The PDK used here is ASAP7 with modified .lib files: the timing, capacitance and power values were changed, while the .lef, .gds and wire RC files are unchanged. All results below are for the modified .lib, and differ from what the original PDK gives.

==> config.mk <==
export PLATFORM = asap7
export DESIGN_NAME = instruction_fetch_unit_flat
export DESIGN_NICKNAME = d
export VERILOG_FILES = /design/src/rtl/instruction_fetch_unit_if.sv /design/src/rtl/instruction_fetch_unit.sv /design/src/flat_wrapper.sv
export SDC_FILE = /design/constraint.sdc
export NUM_CORES = 1
export LEC_CHECK = 0
export ABC_AREA = 0
export BC_NLDM_LIB_FILES = /design/modified/asap7sc7p5t_AO_RVT_FF_nldm_211120.lib /design/modified/asap7sc7p5t_INVBUF_RVT_FF_nldm_220122.lib /design/modified/asap7sc7p5t_OA_RVT_FF_nldm_211120.lib /design/modified/asap7sc7p5t_SIMPLE_RVT_FF_nldm_211120.lib /design/modified/asap7sc7p5t_SEQ_RVT_FF_nldm_220123.lib
export BUFFER_PORTS_ARGS = -buffer_cell BUFx2_ASAP7_75t_R
export CORE_AREA = 1.5 1.5 6.8 9
export CORNER = BC
export DETAILED_ROUTE_END_ITERATION = 16
export DIE_AREA = 0 0 8.3 10.5
export PLACE_DENSITY = 0.78
export SYNTH_ARGS = -nofsm -noshare
export SYNTH_HDL_FRONTEND = slang
export SYNTH_SLANG_ARGS = --single-unit
==> constraint.sdc <==
# times in ps, capacitances in fF
create_clock -name clk -period 190 [get_ports clk]
set_input_delay 9.5 -clock clk [delete_from_list [all_inputs] [get_ports clk]]
set_output_delay 9.5 -clock clk [all_outputs]
set_load 2 [all_outputs]
==> src/rtl/instruction_fetch_unit_if.sv <==
`default_nettype none
// ============================================================================
// Module   : instruction_fetch_unit_if
// Purpose  : Memory, address-register-file and IR handshake bundle of the fetch unit.
// Revision : 1.0 - initial release
// ============================================================================
interface instruction_fetch_unit_if;
  logic        Start;
  logic [7:0]  Mem_Data;
  logic        Mem_Ready;
  logic        Mem_Rd;
  logic        ARF_E;
  logic [1:0]  ARF_FunSel;
  logic [2:0]  ARF_RegSel;
  logic [1:0]  ARF_OutDSel;
  logic [15:0] IR;
  logic        Busy;
  logic        Done;
  logic        Err;

  // Requester / environment side: memory, ARF and the decode stage
  modport master (
    output Start, Mem_Data, Mem_Ready,
    input  Mem_Rd, ARF_E, ARF_FunSel, ARF_RegSel, ARF_OutDSel, IR, Busy, Done, Err
  );

  // Fetch unit side
  modport slave (
    input  Start, Mem_Data, Mem_Ready,
    output Mem_Rd, ARF_E, ARF_FunSel, ARF_RegSel, ARF_OutDSel, IR, Busy, Done, Err
  );
endinterface
`default_nettype wire

==> src/rtl/instruction_fetch_unit.sv <==
`default_nettype none
// ============================================================================
// Module   : instruction_fetch_unit
// Purpose  : Fetches one 16-bit instruction byte-by-byte at PC, advancing PC by 2.
// Revision : 1.0 - initial release
// ============================================================================
module instruction_fetch_unit #(
  parameter int MAX_WAIT = 15
) (
  input  wire                      clk,
  input  wire                      rst,
  instruction_fetch_unit_if.slave  bus
);

  localparam logic [7:0] c_max_wait   = 8'(MAX_WAIT);
  localparam logic [1:0] c_fun_inc    = 2'b01;
  localparam logic [2:0] c_sel_pc     = 3'b001;
  localparam logic [1:0] c_outd_pc    = 2'b00;

  typedef enum logic [1:0] {
    IDLE     = 2'd0,
    FETCH_LO = 2'd1,
    FETCH_HI = 2'd2,
    DONE     = 2'd3
  } state_t;

  state_t      r_state;
  state_t      w_next_state;
  logic [7:0]  r_wait_cnt;
  logic [15:0] r_ir;
  logic        r_done;
  logic        r_err;

  logic w_fetching;
  logic w_accept;
  logic w_timeout;

  assign w_fetching = (r_state == FETCH_LO) || (r_state == FETCH_HI);
  assign w_accept   = w_fetching && bus.Mem_Ready;
  // Ready on the MAX_WAIT cycle still wins over the timeout
  assign w_timeout  = w_fetching && !bus.Mem_Ready && (r_wait_cnt == c_max_wait);

  always_comb begin
    w_next_state = r_state;
    unique case (r_state)
      IDLE:     if (bus.Start) w_next_state = FETCH_LO;
      FETCH_LO: begin
        if (w_accept)       w_next_state = FETCH_HI;
        else if (w_timeout) w_next_state = IDLE;
      end
      FETCH_HI: begin
        if (w_accept)       w_next_state = DONE;
        else if (w_timeout) w_next_state = IDLE;
      end
      DONE:     w_next_state = IDLE;
      default:  w_next_state = IDLE;
    endcase
  end

  always_ff @(posedge clk) begin
    if (rst) begin
      r_state    <= IDLE;
      r_wait_cnt <= '0;
      r_ir       <= '0;
      r_done     <= 1'b0;
      r_err      <= 1'b0;
    end else begin
      r_state <= w_next_state;
      r_done  <= (w_next_state == DONE);
      r_err   <= w_timeout;

      // Any state change is an entry into a fresh wait window
      if (w_next_state != r_state)
        r_wait_cnt <= '0;
      else if (w_fetching && !bus.Mem_Ready)
        r_wait_cnt <= r_wait_cnt + 8'd1;

      if (w_accept && (r_state == FETCH_LO))
        r_ir[7:0] <= bus.Mem_Data;
      if (w_accept && (r_state == FETCH_HI))
        r_ir[15:8] <= bus.Mem_Data;
    end
  end

  // The ARF only ever sees an enable together with a PC increment
  assign bus.ARF_E       = w_accept;
  assign bus.ARF_RegSel  = w_accept ? c_sel_pc : 3'b000;
  assign bus.ARF_FunSel  = c_fun_inc;
  assign bus.ARF_OutDSel = c_outd_pc;
  assign bus.Mem_Rd      = w_fetching;
  assign bus.Busy        = w_fetching;
  assign bus.IR          = r_ir;
  assign bus.Done        = r_done;
  assign bus.Err         = r_err;

endmodule
`default_nettype wire

==> src/flat_wrapper.sv <==
// flat-port wrapper written by rule: the top's interface ports become plain ports
module instruction_fetch_unit_flat 
#(
  parameter int MAX_WAIT = 15
)
  (clk, rst, bus_Start, bus_Mem_Data, bus_Mem_Ready, bus_Mem_Rd, bus_ARF_E, bus_ARF_FunSel, bus_ARF_RegSel, bus_ARF_OutDSel, bus_IR, bus_Busy, bus_Done, bus_Err);
  instruction_fetch_unit_if bus_i ();
  input  wire clk;
  input  wire rst;
  input wire logic [$bits(bus_i.Start)-1:0] bus_Start;
  input wire logic [$bits(bus_i.Mem_Data)-1:0] bus_Mem_Data;
  input wire logic [$bits(bus_i.Mem_Ready)-1:0] bus_Mem_Ready;
  output wire logic [$bits(bus_i.Mem_Rd)-1:0] bus_Mem_Rd;
  output wire logic [$bits(bus_i.ARF_E)-1:0] bus_ARF_E;
  output wire logic [$bits(bus_i.ARF_FunSel)-1:0] bus_ARF_FunSel;
  output wire logic [$bits(bus_i.ARF_RegSel)-1:0] bus_ARF_RegSel;
  output wire logic [$bits(bus_i.ARF_OutDSel)-1:0] bus_ARF_OutDSel;
  output wire logic [$bits(bus_i.IR)-1:0] bus_IR;
  output wire logic [$bits(bus_i.Busy)-1:0] bus_Busy;
  output wire logic [$bits(bus_i.Done)-1:0] bus_Done;
  output wire logic [$bits(bus_i.Err)-1:0] bus_Err;
  assign bus_i.Start = bus_Start;
  assign bus_i.Mem_Data = bus_Mem_Data;
  assign bus_i.Mem_Ready = bus_Mem_Ready;
  assign bus_Mem_Rd = bus_i.Mem_Rd;
  assign bus_ARF_E = bus_i.ARF_E;
  assign bus_ARF_FunSel = bus_i.ARF_FunSel;
  assign bus_ARF_RegSel = bus_i.ARF_RegSel;
  assign bus_ARF_OutDSel = bus_i.ARF_OutDSel;
  assign bus_IR = bus_i.IR;
  assign bus_Busy = bus_i.Busy;
  assign bus_Done = bus_i.Done;
  assign bus_Err = bus_i.Err;
  instruction_fetch_unit #(.MAX_WAIT(MAX_WAIT)) u_core (.clk(clk), .rst(rst), .bus(bus_i));
endmodule
==> asap7_excerpts/config.mk <==
# Excerpt of asap7/config.mk
# The design's config.mk overrides what is set with ?=.
export DONT_USE_CELLS          = *x1p*_ASAP7* *xp*_ASAP7*
export DONT_USE_CELLS          += SDF* ICG*
export PLACE_DENSITY ?= 0.60
export MIN_ROUTING_LAYER       ?= M2
export MIN_CLK_ROUTING_LAYER   ?= M4
export MAX_ROUTING_LAYER       ?= M7
==> asap7_excerpts/tech.lef <==
# Excerpt of asap7/lef/asap7_tech_1x_201209.lef
LAYER M2
  TYPE ROUTING ;
  DIRECTION HORIZONTAL ;
  WIDTH 0.018 ;
  PITCH 0.045 0.036 ;
END M2
LAYER M3
  TYPE ROUTING ;
  DIRECTION VERTICAL ;
  PITCH 0.036 ;
  WIDTH 0.018 ;
END M3
LAYER M4
  TYPE ROUTING ;
  DIRECTION HORIZONTAL ;
  PITCH 0.048 ;
  WIDTH 0.024 ;
END M4
LAYER M5
  TYPE ROUTING ;
  DIRECTION VERTICAL ;
  PITCH 0.048 ;
  WIDTH 0.024 ;
END M5
LAYER M6
  TYPE ROUTING ;
  DIRECTION HORIZONTAL ;
  PITCH 0.064 ;
  WIDTH 0.032 ;
END M6
LAYER M7
  TYPE ROUTING ;
  DIRECTION VERTICAL ;
  PITCH 0.064 ;
  WIDTH 0.032 ;
  TYPE ROUTING ;
  DIRECTION VERTICAL ;
END M7
# Excerpt of asap7/lef/asap7sc7p5t_28_R_1x_220121a.lef
SITE asap7sc7p5t
  CLASS CORE ;
  SIZE 0.054 BY 0.270 ;
END asap7sc7p5t
==> asap7_excerpts/setRC.tcl <==
# Excerpt of asap7/setRC.tcl
# Resistance in kohm and capacitance in fF, per um of wire. Final timing uses extracted values instead.
set_layer_rc -layer M2 -resistance 4.62311E-02 -capacitance 1.84542E-01
set_layer_rc -layer M3 -resistance 3.63251E-02 -capacitance 1.53955E-01
set_layer_rc -layer M4 -resistance 2.03083E-02 -capacitance 1.89434E-01
set_layer_rc -layer M5 -resistance 1.93005E-02 -capacitance 1.71593E-01
set_layer_rc -layer M6 -resistance 1.18619E-02 -capacitance 1.76146E-01
set_layer_rc -layer M7 -resistance 1.25311E-02 -capacitance 1.47030E-01
set_wire_rc -signal -resistance 3.23151E-02 -capacitance 1.73323E-01
set_wire_rc -clock -resistance 5.13971E-02 -capacitance 1.44549E-01
==> asap7_excerpts/modified/cells.lib <==
/* modified .lib: these are not the original PDK's values */
/* An excerpt, not the whole library; the values are the modified ones that the flow read. It holds,
   for a selection of cell families, the type with the most total area after synthesis of run 1. It
   also covers part of the worst setup path after layout of run 1. Delay tables are given for some
   arcs of that path, cut to the rows and columns near its slews and loads. Where several tables fit
   an arc's edges, the slowest sets its delay; tables that set no delay on this path are left out.
   The other tables are samples, cut to their first index points. Units and nominal conditions, the
   same in each file, are given once. Everything else is left out. */
/* /design/modified/asap7sc7p5t_AO_RVT_FF_nldm_211120.lib (modified) */
library (asap7sc7p5t_AO_RVT_FF_nldm_211120) {
  delay_model : table_lookup;
  capacitive_load_unit (1,ff);
  leakage_power_unit : "1pW";
  time_unit : "1ps";
  voltage_unit : "1V";
  nom_voltage : 0.77;
  lu_table_template (delay_template_7x7_x1) {
    variable_1 : input_net_transition;
    variable_2 : total_output_net_capacitance;
  }
  cell (AO21x1_ASAP7_75t_R) {
    area : 0.08748;
    leakage_power () {
      value : 63.1516;
    }
    pin (Y) {
      direction : output;
      function : "(A1 * A2) + (B)";
      max_capacitance : 46.08;
      timing () {
        related_pin : "A1";
        timing_sense : positive_unate;
        timing_type : combinational;
        cell_rise (delay_template_7x7_x1) {
          index_1 ("5, 10, 20");
          index_2 ("0.72, 1.44, 2.88");
          values ( \
            "10.7058, 12.6808, 16.2183", \
            "11.4681, 13.4463, 16.9791", \
            "12.7302, 14.7446, 18.315" \
          );
        }
      }
    }
    pin (A1) {
      direction : input;
      capacitance : 0.595208;
    }
    pin (A2) {
      direction : input;
      capacitance : 0.608806;
    }
    pin (B) {
      direction : input;
      capacitance : 0.609084;
    }
  }
}
/* /design/modified/asap7sc7p5t_INVBUF_RVT_FF_nldm_220122.lib (modified) */
library (asap7sc7p5t_INVBUF_RVT_FF_nldm_211120) {
  lu_table_template (delay_template_7x7_x1) {
    variable_1 : input_net_transition;
    variable_2 : total_output_net_capacitance;
  }
  cell (BUFx2_ASAP7_75t_R) {
    area : 0.0729;
    leakage_power () {
      value : 69.5829;
    }
    pin (Y) {
      direction : output;
      function : "A";
      max_capacitance : 92.16;
      timing () {
        related_pin : "A";
        timing_sense : positive_unate;
        timing_type : combinational;
        cell_rise (delay_template_7x7_x1) {
          index_1 ("5, 10, 20");
          index_2 ("1.44, 2.88, 5.76");
          values ( \
            "7.82813, 9.23894, 11.7406", \
            "8.76875, 10.176, 12.6792", \
            "10.4357, 11.8341, 14.331" \
          );
        }
      }
    }
    pin (A) {
      direction : input;
      capacitance : 0.502027;
    }
  }
  cell (INVx1_ASAP7_75t_R) {
    area : 0.04374;
    leakage_power () {
      value : 17.2866;
    }
    pin (Y) {
      direction : output;
      function : "!A";
      max_capacitance : 46.08;
      timing () {
        related_pin : "A";
        timing_sense : negative_unate;
        timing_type : combinational;
        cell_fall (delay_template_7x7_x1) {
          index_1 ("40, 80");
          index_2 ("0.72, 1.44, 2.88");
          values ( \
            "8.50943, 11.8452, 17.0118", \
            "10.5616, 15.0377, 21.8591" \
          );
        }
      }
    }
    pin (A) {
      direction : input;
      capacitance : 0.717902;
    }
  }
}
/* /design/modified/asap7sc7p5t_OA_RVT_FF_nldm_211120.lib (modified) */
library (asap7sc7p5t_OA_RVT_FF_nldm_211120) {
  lu_table_template (delay_template_7x7_x1) {
    variable_1 : input_net_transition;
    variable_2 : total_output_net_capacitance;
  }
  power_lut_template (power_template_7x7_x1) {
    variable_1 : input_transition_time;
    variable_2 : total_output_net_capacitance;
  }
  cell (OA211x2_ASAP7_75t_R) {
    area : 0.11664;
    leakage_power () {
      value : 73.6129;
    }
    pin (Y) {
      direction : output;
      function : "(A1 * B * C) + (A2 * B * C)";
      max_capacitance : 92.16;
      timing () {
        related_pin : "B";
        timing_sense : positive_unate;
        timing_type : combinational;
        when : "(A1 * !A2 * C)";
        cell_rise (delay_template_7x7_x1) {
          index_1 ("10, 20");
          index_2 ("1.44, 2.88");
          values ( \
            "15.1234, 17.1918", \
            "16.6607, 18.7294" \
          );
        }
      }
      internal_power () {
        related_pin : "C";
        when : "(!A1 * A2 * B)";
        rise_power (power_template_7x7_x1) {
          index_1 ("5, 10");
          index_2 ("1.44, 2.88, 5.76");
          values ( \
            "0.3749, 0.384701, 0.399785", \
            "0.371423, 0.380892, 0.396107" \
          );
        }
      }
    }
    pin (A1) {
      direction : input;
      capacitance : 0.654811;
    }
    pin (A2) {
      direction : input;
      capacitance : 0.690207;
    }
    pin (B) {
      direction : input;
      capacitance : 0.528791;
    }
    pin (C) {
      direction : input;
      capacitance : 0.541186;
    }
  }
}
/* /design/modified/asap7sc7p5t_SIMPLE_RVT_FF_nldm_211120.lib (modified) */
library (asap7sc7p5t_SIMPLE_RVT_FF_nldm_250407) {
  lu_table_template (delay_template_7x7) {
    variable_1 : input_net_transition;
    variable_2 : total_output_net_capacitance;
  }
  power_lut_template (power_template_7x7) {
    variable_1 : input_transition_time;
    variable_2 : total_output_net_capacitance;
  }
  cell (AND2x2_ASAP7_75t_R) {
    area : 0.08748;
    cell_leakage_power : 47.5225;
    leakage_power () {
      value : 47.5225;
    }
    pin (Y) {
      direction : output;
      function : "(A * B)";
      max_capacitance : 92.16;
      timing () {
        related_pin : "A";
        timing_sense : positive_unate;
        timing_type : combinational;
        cell_rise (delay_template_7x7) {
          index_1 ("5, 10, 20");
          index_2 ("1.44, 2.88");
          values ( \
            "8.50268, 9.9586", \
            "9.07021, 10.5247", \
            "10.0831, 11.5453" \
          );
        }
      }
    }
    pin (A) {
      direction : input;
      capacitance : 0.667322;
    }
    pin (B) {
      direction : input;
      capacitance : 0.680873;
    }
  }
  cell (NAND2x1_ASAP7_75t_R) {
    area : 0.08748;
    cell_leakage_power : 39.4323;
    leakage_power () {
      value : 39.4323;
    }
    pin (Y) {
      direction : output;
      function : "(!A) + (!B)";
      max_capacitance : 46.08;
      timing () {
        related_pin : "B";
        timing_sense : negative_unate;
        timing_type : combinational;
        cell_rise (delay_template_7x7) {
          index_1 ("40, 80");
          index_2 ("0.72, 1.44");
          values ( \
            "10.3972, 13.2522", \
            "14.2347, 17.994" \
          );
        }
      }
      internal_power () {
        related_pin : "B";
        rise_power (power_template_7x7) {
          index_1 ("5, 10, 20");
          index_2 ("0.72, 1.44, 2.88");
          values ( \
            "0.401438, 0.438901, 0.473179", \
            "0.366135, 0.398638, 0.436444", \
            "0.353654, 0.373099, 0.399185" \
          );
        }
      }
    }
    pin (A) {
      direction : input;
      capacitance : 1.18688;
    }
    pin (B) {
      direction : input;
      capacitance : 1.1886;
    }
  }
  cell (NOR2x1_ASAP7_75t_R) {
    area : 0.08748;
    cell_leakage_power : 18.3492;
    leakage_power () {
      value : 18.3492;
    }
    pin (Y) {
      direction : output;
      function : "(!A * !B)";
      max_capacitance : 46.08;
      timing () {
        related_pin : "A";
        timing_sense : negative_unate;
        timing_type : combinational;
        cell_rise (delay_template_7x7) {
          index_1 ("5, 10, 20");
          index_2 ("0.72, 1.44, 2.88");
          values ( \
            "4.53052, 5.7919, 8.25898", \
            "5.3443, 6.64594, 9.12536", \
            "6.39271, 7.94462, 10.6997" \
          );
        }
      }
    }
    pin (A) {
      direction : input;
      capacitance : 1.12212;
    }
    pin (B) {
      direction : input;
      capacitance : 1.13732;
    }
  }
  cell (OR3x1_ASAP7_75t_R) {
    area : 0.08748;
    cell_leakage_power : 49.5086;
    leakage_power () {
      value : 49.5086;
    }
    pin (Y) {
      direction : output;
      function : "(A) + (B) + (C)";
      max_capacitance : 46.08;
      timing () {
        related_pin : "B";
        timing_sense : positive_unate;
        timing_type : combinational;
        cell_fall (delay_template_7x7) {
          index_1 ("5, 10, 20, 40");
          index_2 ("11.52, 23.04");
          values ( \
            "32.502, 50.9352", \
            "33.2327, 51.6729", \
            "34.7571, 53.1945", \
            "37.4806, 55.9373" \
          );
        }
      }
    }
    pin (A) {
      direction : input;
      capacitance : 0.549104;
    }
    pin (B) {
      direction : input;
      capacitance : 0.515077;
    }
    pin (C) {
      direction : input;
      capacitance : 0.542865;
    }
  }
  cell (TIEHIx1_ASAP7_75t_R) {
    area : 0.04374;
    cell_leakage_power : 0.328641;
    leakage_power () {
      value : 0.328641;
    }
    pin (H) {
      direction : output;
      function : "1";
    }
  }
  cell (XOR2x2_ASAP7_75t_R) {
    area : 0.16038;
    cell_leakage_power : 69.3968;
    leakage_power () {
      value : 69.3968;
    }
    pin (Y) {
      direction : output;
      function : "(A * !B) + (!A * B)";
      max_capacitance : 92.16;
      timing () {
        related_pin : "A";
        timing_sense : non_unate;
        timing_type : combinational;
        cell_rise (delay_template_7x7) {
          index_1 ("5, 10");
          index_2 ("1.44, 2.88");
          values ( \
            "15.2561, 16.9635", \
            "16.2252, 17.9353" \
          );
        }
      }
    }
    pin (A) {
      direction : input;
      capacitance : 1.00578;
    }
    pin (B) {
      direction : input;
      capacitance : 1.09256;
    }
  }
}
/* /design/modified/asap7sc7p5t_SEQ_RVT_FF_nldm_220123.lib (modified) */
library (asap7sc7p5t_SEQ_RVT_FF_nldm_220123) {
  lu_table_template (delay_template_7x7) {
    variable_1 : input_net_transition;
    variable_2 : total_output_net_capacitance;
  }
  power_lut_template (passive_power_template_7x1) {
    variable_1 : input_transition_time;
  }
  cell (DFFHQNx1_ASAP7_75t_R) {
    area : 0.2916;
    leakage_power () {
      value : 73.842;
    }
    pin (QN) {
      direction : output;
      function : "IQN";
      max_capacitance : 46.08;
      timing () {
        related_pin : "CLK";
        timing_sense : non_unate;
        timing_type : rising_edge;
        cell_rise (delay_template_7x7) {
          index_1 ("5, 10, 20");
          index_2 ("2.88, 5.76");
          values ( \
            "43.8089, 53.199", \
            "45.3944, 54.8056", \
            "48.0708, 57.4625" \
          );
        }
      }
    }
    pin (CLK) {
      direction : input;
      capacitance : 0.495909;
      internal_power () {
        when : "(!D * !QN)";
        fall_power (passive_power_template_7x1) {
          index_1 ("5, 10");
          values ( \
            "0.788333, 0.78197" \
          );
        }
      }
    }
    pin (D) {
      direction : input;
      capacitance : 0.590282;
    }
    ff (IQN,IQNN) {
      clocked_on : "CLK";
      next_state : "!D";
    }
  }
}
# results with the modified .lib
# Use of the excerpt's cells after synthesis of run 1
[synth_cells_by_type]
columns = ["lib_cell", "n", "total_area_um2"]
rows = [
  ["DFFHQNx1", 28, 8.165],
  ["OA211x2", 23, 2.683],
  ["NAND2x1", 22, 1.925],
  ["INVx1", 25, 1.094],
  ["BUFx2", 13, 0.948],
  ["AND2x2", 4, 0.350],
  ["OR3x1", 4, 0.350],
  ["XOR2x2", 2, 0.321],
  ["NOR2x1", 3, 0.262],
  ["AO21x1", 2, 0.175],
  ["TIEHIx1", 1, 0.044],
  ["other types (13)", 19, 2.100],
  ["total", 146, 18.415],
]

# Cell delays on the worst setup path of the routed design of run 1
# Loads are pin plus wire capacitance. Wire resistance can move a delay away from a plain table lookup.
[layout_launch]
path_type = "register to register"
launch_clock_arrival_ps = 21.4
[layout_arcs]
columns = ["lib_cell", "pins", "edge_in_out", "input_wire_delay_ps", "input_transition_ps", "output_load_fF", "cell_delay_ps"]
rows = [
  ["DFFHQNx1", "CLK -> QN", "rise -> rise", 0.0, 18.8, 5.50, 56.1],
  ["INVx1", "A -> Y", "rise -> fall", 0.3, 42.9, 2.26, 15.0],
  ["OR3x1", "B -> Y", "fall -> fall", 0.1, 19.3, 16.92, 42.5],
  ["NAND2x1", "B -> Y", "fall -> rise", 1.4, 63.9, 0.94, 13.7],
  ["OA211x2", "B -> Y", "rise -> rise", 0.2, 15.1, 0.78, 14.9],
]
[layout_path_end]
arrival_time_ps = 165.7
required_ps = 204.5
slack_ps = 38.8

# results with the modified .lib
==> run metrics, run 1 <==
Clk Tree Root Cell=BUFx2; Fin Setup TNS=0 ps; I/O Buffers=33; clock tree buffer depth=2; Starting Density=48.23%; Remaining Overflow, GRT=0; placed cell count=between 200 and 250; fillers=210; overall power=around 0.5 mW; slew margin rel.=74.71%; first-pass GRT wire length=between 500 and 600 um; fin util=between 50% and 60%; max-cap violation count=0; routed via count=1328; die height=10.50 um; Clock Skew=about 1.7 ps; Data arrival, critical path=about 170 ps; routed wl M3=about 180 um; main combinational cell family by area after synthesis=simple AND/OR/NAND/NOR gates; IO Pins=40; Finish-stage setup viols=0; CTS tree=built; H-tree depth=1; Setup CP Type=register to register; peak supply drop=~8.5 mV; RSZ-0062 raised after global routing=no; Post-Route WL=between 300 and 400 um; DR WL M4=roughly 23 um; Yosys reg bits=28; Power Density=roughly 22000 nW/um2; Setup crit start kind=register; # nets final=198; fin crit share=79.58%; post-synthesis simple-gate area fraction=between 20% and 30%; Avg WL per Cell=1.462 um; Compound-Gate Fraction of Synth Area=18.53%; Critical Path End Type=register; die area=87.15 um2; Critical Path RT=roughly 200 ps; die width=between 8 and 9 um; Post-Syn Area=roughly 18 um2; All-Layer GR Usage=4.933%; Cells after Synth=around 150; Hold WC Path Type=input pin to register; number of setup buffers added after CTS=0; DP Wirelength=266.9 um; clock latency on the worst-skew pair=between 20 and 25 ps; DRC errors left=0; post-synthesis adder-cell area fraction=0%; worst-margin pin slew=80.93 ps; run status=completed; Sink Count=28; XOR/XNOR Fraction of Synth Area=around 2.7%; Seq/Total Area, Yosys=between 40% and 50%; most common cell after layout, fill and taps aside=BUFx2; Final ANT Viol Nets=0; CP max FO=16; dpl ws=roughly 37 ps; Avg Vias per Cell=about 5.6; final std cells w/o fill=between 200 and 250; Yosys warnings=1; first-pass detailed-route iteration total=5; most frequent cells in the layout=BUFx2, DFFHQNx1, INVx1, OA211x2, NAND2x1; Iteration-0 DRC Markers=slightly below 50; fraction of layout cells with a size suffix above 1=between 40% and 50%; Leakage=7.980 nW; CTS buffer count=3; Final Max Tran Viols=0; GP Congestion=0.4914; fmax=between 6 and 7 GHz; row count=27; post-synthesis area per instance=around 0.13 um2; Fin. Hold Viols=0; Clock Pin Slew Worst Setup and Hold Paths=approximately 19 ps; M2 WL=between 100 and 150 um; crit path time final=around 150 ps; setup ws final=38.81 ps; n_diodes=0; largest net degree at the start of global routing=20; Hold WS=0.8279 ps; synth unique cells=24; Core ar.=~38 um2; Final Cell Area=22.54 um2; Layout area overhead=22.40%; DP Area=21.45 um2; number of global-route vias before repair=approximately 1300
timing repair:
| action | in CTS | in global routing |
|---|---|---|
| hold buffers | 12 | 0 |
| gates resized for setup | 0 | 0 |
| hold endpoints to repair | 18 | 0 |
layout make-up:
type	count	area, um2	share of cell area [%]
Sequential cell	28	8.165	36.22
Multi-Input combinational cell	76	7.859	34.86
Timing Repair Buffer	46	3.368	14.94
Tap cell	54	1.575	6.986
Inverter	25	1.094	4.851
Tie cell	6	0.2624	1.164
Clock buffer	3	0.2187	0.9702
power by group:
group / switching (mW) / internal (mW) / leakage (nW) / total (mW)
sequential: 0.0139 / 0.264 / 2.25 / 0.278
combinational: 0.0601 / 0.0754 / 5.62 / 0.135
clock: 0.0599 / 0.0281 / 0.104 / 0.0880
path summary, 6_finish.rpt:
check	startpoint	end	slack, ps	depth (start not counted)
worst max-delay path	u_core.r_state[1]	u_core.bus.IR[4]	39	4
worst min-delay path	rst	u_core.bus.Done	0.8	4
worst max register to register	u_core.r_state[1]	u_core.bus.IR[4]	39	4
worst min register to register	u_core.bus.IR[9]	u_core.bus.IR[9]	50	2
critical path, stage by stage (launching register included):
cell      delay [ps]
DFFHQNx1          56
INVx1             15
OR3x1             43
NAND2x1           14
OA211x2           15
cells in the mapped netlist:
| cell | count | share of area [%] |
|---|---|---|
| XNOR2x1 | 1 | 0.95 |
| INVx1 | 25 | 5.9 |
| OR3x1 | 4 | 1.9 |
| OR4x2 | 2 | 1.3 |
| NAND2x1 | 22 | 10 |
| AND2x2 | 4 | 1.9 |
| TIELOx1 | 1 | 0.24 |
| AND4x1 | 1 | 0.55 |
| BUFx6f | 1 | 0.79 |
| OR5x1 | 2 | 1.3 |
| BUFx4f | 1 | 0.63 |
| TIEHIx1 | 1 | 0.24 |
| NOR2x1 | 3 | 1.4 |
| AO21x1 | 2 | 0.95 |
| OR4x1 | 3 | 1.7 |
| OA211x2 | 23 | 15 |
| BUFx2 | 13 | 5.1 |
| OA21x2 | 2 | 1.1 |
| AND3x1 | 1 | 0.48 |
| XOR2x2 | 2 | 1.7 |
| OAI21x1 | 2 | 1.3 |
| AO32x1 | 1 | 0.63 |
| DFFHQNx1 | 28 | 44 |
| OR3x2 | 1 | 0.55 |
layer usage:
metal / track usage [%] / part of all wire [%] / up-vias
M1: - / - / 545
M2: 10.45 / 36 / 674
M3: 10.00 / 51 / 80
M4: 1.236 / 6.6 / 29
M5: 2.198 / 5.5 / 0
M6: 0 / 0 / 0
M7: 0 / 0 / -
sequential cells by signal, summed over array words and instances, names as in the netlist:
register / count
u_core.bus.IR: 16
u_core.r_wait_cnt: 8
u_core.r_state: 2
u_core.bus.Done: 1
u_core.bus.Err: 1
logic make-up after synthesis:
family,after synthesis
flops,28
other cells,2
buf+inv,40
simple gates,43
xor+xnor,3
compound gates,30
Power figures use the tool's default switching activity.
==> run 2: changes to the inputs <==
Settings changed: CORE_AREA 1.5 1.5 6.8 9 to 1.5 1.5 6.9 9.3, DIE_AREA 0 0 8.3 10.5 to 0 0 8.4 10.8, PLACE_DENSITY 0.78 to 0.77.
Clock period 190 ps to 130 ps, I/O delays scaled along.
# results with the modified .lib
==> run 2 against run 1 <==
Final area is 10% higher. Clock skew is 1.1 ps higher. Sequential power is 44% higher. Routed wire length is 4.6% higher. Die area is 4.1% higher. Largest power group unchanged. Hold slack better by 2.3 ps. Clock power is 76% higher. Largest cell class unchanged. Sequential share of layout area is 3.2 points lower. Register-to-register slack worse by 35 ps. Setup slack worse by 35 ps. Critical path type unchanged.
==> run metrics, run 2 (synthesis gave the netlist of run 1 again) <==
GP Congestion=between 0.4 and 0.5; H-tree depth=1; sequential power share=between 50% and 60%; Clk Tree Root Cell=BUFx2; Switching Fraction=between 20% and 30%; Critical Path End Type=register; Power Density=around 32000 nW/um2; All-Layer GR Usage=under 10%; crit-path max cell delay=between 40 and 50 ps; Fin Setup TNS=0 ps; Hold WS=roughly 3.1 ps; Final ANT Viol Nets=0; P_int=about 0.6 mW; Hold WC Path Type=input pin to register; M2 WL=between 100 and 150 um; Remaining Overflow, GRT=0; Final Max Tran Viols=0; critical-path cell list=OR4x1 -> OR3x1 -> OA211x2 -> OA211x2; most common cell after layout, fill and taps aside=BUFx2; max-cap violation count=0; worst hold start=bus_Mem_Ready; routed via count=between 1000 and 1500; Post-Route WL=between 300 and 400 um; number of setup buffers added after CTS=0; CP max FO=8; first-pass detailed-route iteration total=3; Avg WL per Cell=approximately 1.4 um; overall power=just under 0.8 mW; CTS tree=built; worst-margin pin slew=roughly 29 ps; dpl ws=approximately 2.7 ps; Avg Vias per Cell=5.392; Sink Count=28; Layout area overhead=34.68%; max reg flops=16; most frequent cells in the layout=BUFx2, DFFHQNx1, INVx1, OA211x2, NAND2x1; die width=approximately 8.4 um; run status=completed; slew margin rel.=between 90% and 100%; most frequent CP cell=OA211x2; DP Area=roughly 23 um2; routed wl M3=between 150 and 200 um; Finish-stage setup viols=0; Clock Pin Slew Worst Setup and Hold Paths=around 20 ps; DRC errors left=0; I/O Buffers=33; CP max-delay cell=DFFHQNx1; fraction of layout cells with a size suffix above 1=about 52%; largest net degree at the start of global routing=19; DP Wirelength=approximately 290 um; Leakage=~10 nW; Core ar.=40.42 um2; # nets final=222; crit path from=u_core.r_wait_cnt[2]; Final Cell Area=24.80 um2; number of global-route vias before repair=1456; RSZ-0062 raised after global routing=no; Comb power frac=between 20 and 30%; highest metal used=M5; Critical path buffers and inverters=0; Setup crit start kind=register; die height=10.80 um; CTS buffer count=3; DR WL M4=around 23 um; peak supply drop=16.42 mV; R2R Path Start=u_core.r_wait_cnt[2]; clock tree buffer depth=2; setup ws final=about 3.8 ps; fin crit share=around 100%; clock network power share=between 10% and 20%; first-pass GRT wire length=~600 um; die area=a little over 90 um2; Fin. Hold Viols=0; Psw=just over 0.2 mW; Starting Density=45.56%; row count=28; crit path time final=126.2 ps; IO Pins=40; Iteration-0 DRC Markers=24; Clock Skew=2.798 ps; Crit path max-delay family=compound AO/OA/AOI/OAI gates; clock latency on the worst-skew pair=roughly 23 ps; n_diodes=0; fmax=7.923 GHz; Data arrival, critical path=147 ps; Critical Path RT=about 150 ps; Setup CP Type=register to register
## run 2: cell type report
class	count	area (um2)
tie cells	6	0.2624
clock buffers	4	0.3353
fillers	236	15.62
flip-flops and latches	28	8.179
inverters	25	1.094
repair buffers	70	5.438
well taps	56	1.633
multi-input cells	76	7.859
## run 2: final timing paths
check,depth (start not counted),slack (ps),end
max,4,4,u_core.r_wait_cnt[0]
min,4,3,u_core.bus.Err
min reg2reg,2,50,u_core.bus.IR[6]
max reg2reg,4,4,u_core.r_wait_cnt[0]
## run 2: metrics by stage
stage	utilization, %	cells
finish	61.36	265
global route	61.36	265
CTS	61.00	263
detailed placement	56.57	239
global placement	56.57	239
floorplan	-	150
## run 2: power by group through the flow
stage	sequential [mW]	clock, mW	combinational, mW
6_report	0.401	0.155	0.235
5_1_grt	0.402	0.164	0.246
4_1_cts	0.402	0.155	0.235
3_5_place_dp	0.415	0	0.219
3_3_place_gp	0.415	0	0.217
2_1_floorplan	0.416	0	0.156
## run 2: routing by layer
| layer | track usage, % | vias up |
|---|---|---|
| M5 | 1.429 | 0 |
| M4 | 1.477 | 20 |
| M1 | - | 593 |
| M3 | 10.97 | 68 |
| M2 | 10.17 | 748 |
| M7 | 0 | - |
| M6 | 0 | 0 |
## run 2: worst register-to-register path: stages (launching register included)
cell and delay [ps]:
DFFHQNx1 41, OR4x1 24, OR3x1 16, OA211x2 26, OA211x2 18
## run 2: repair_timing
| action | CTS | global route |
|---|---|---|
| endpoints found under the hold margin | 18 | 4 |
| resized for setup | 0 | 0 |
| setup endpoints to repair | 0 | 0 |
| hold buffers | 20 | 2 |
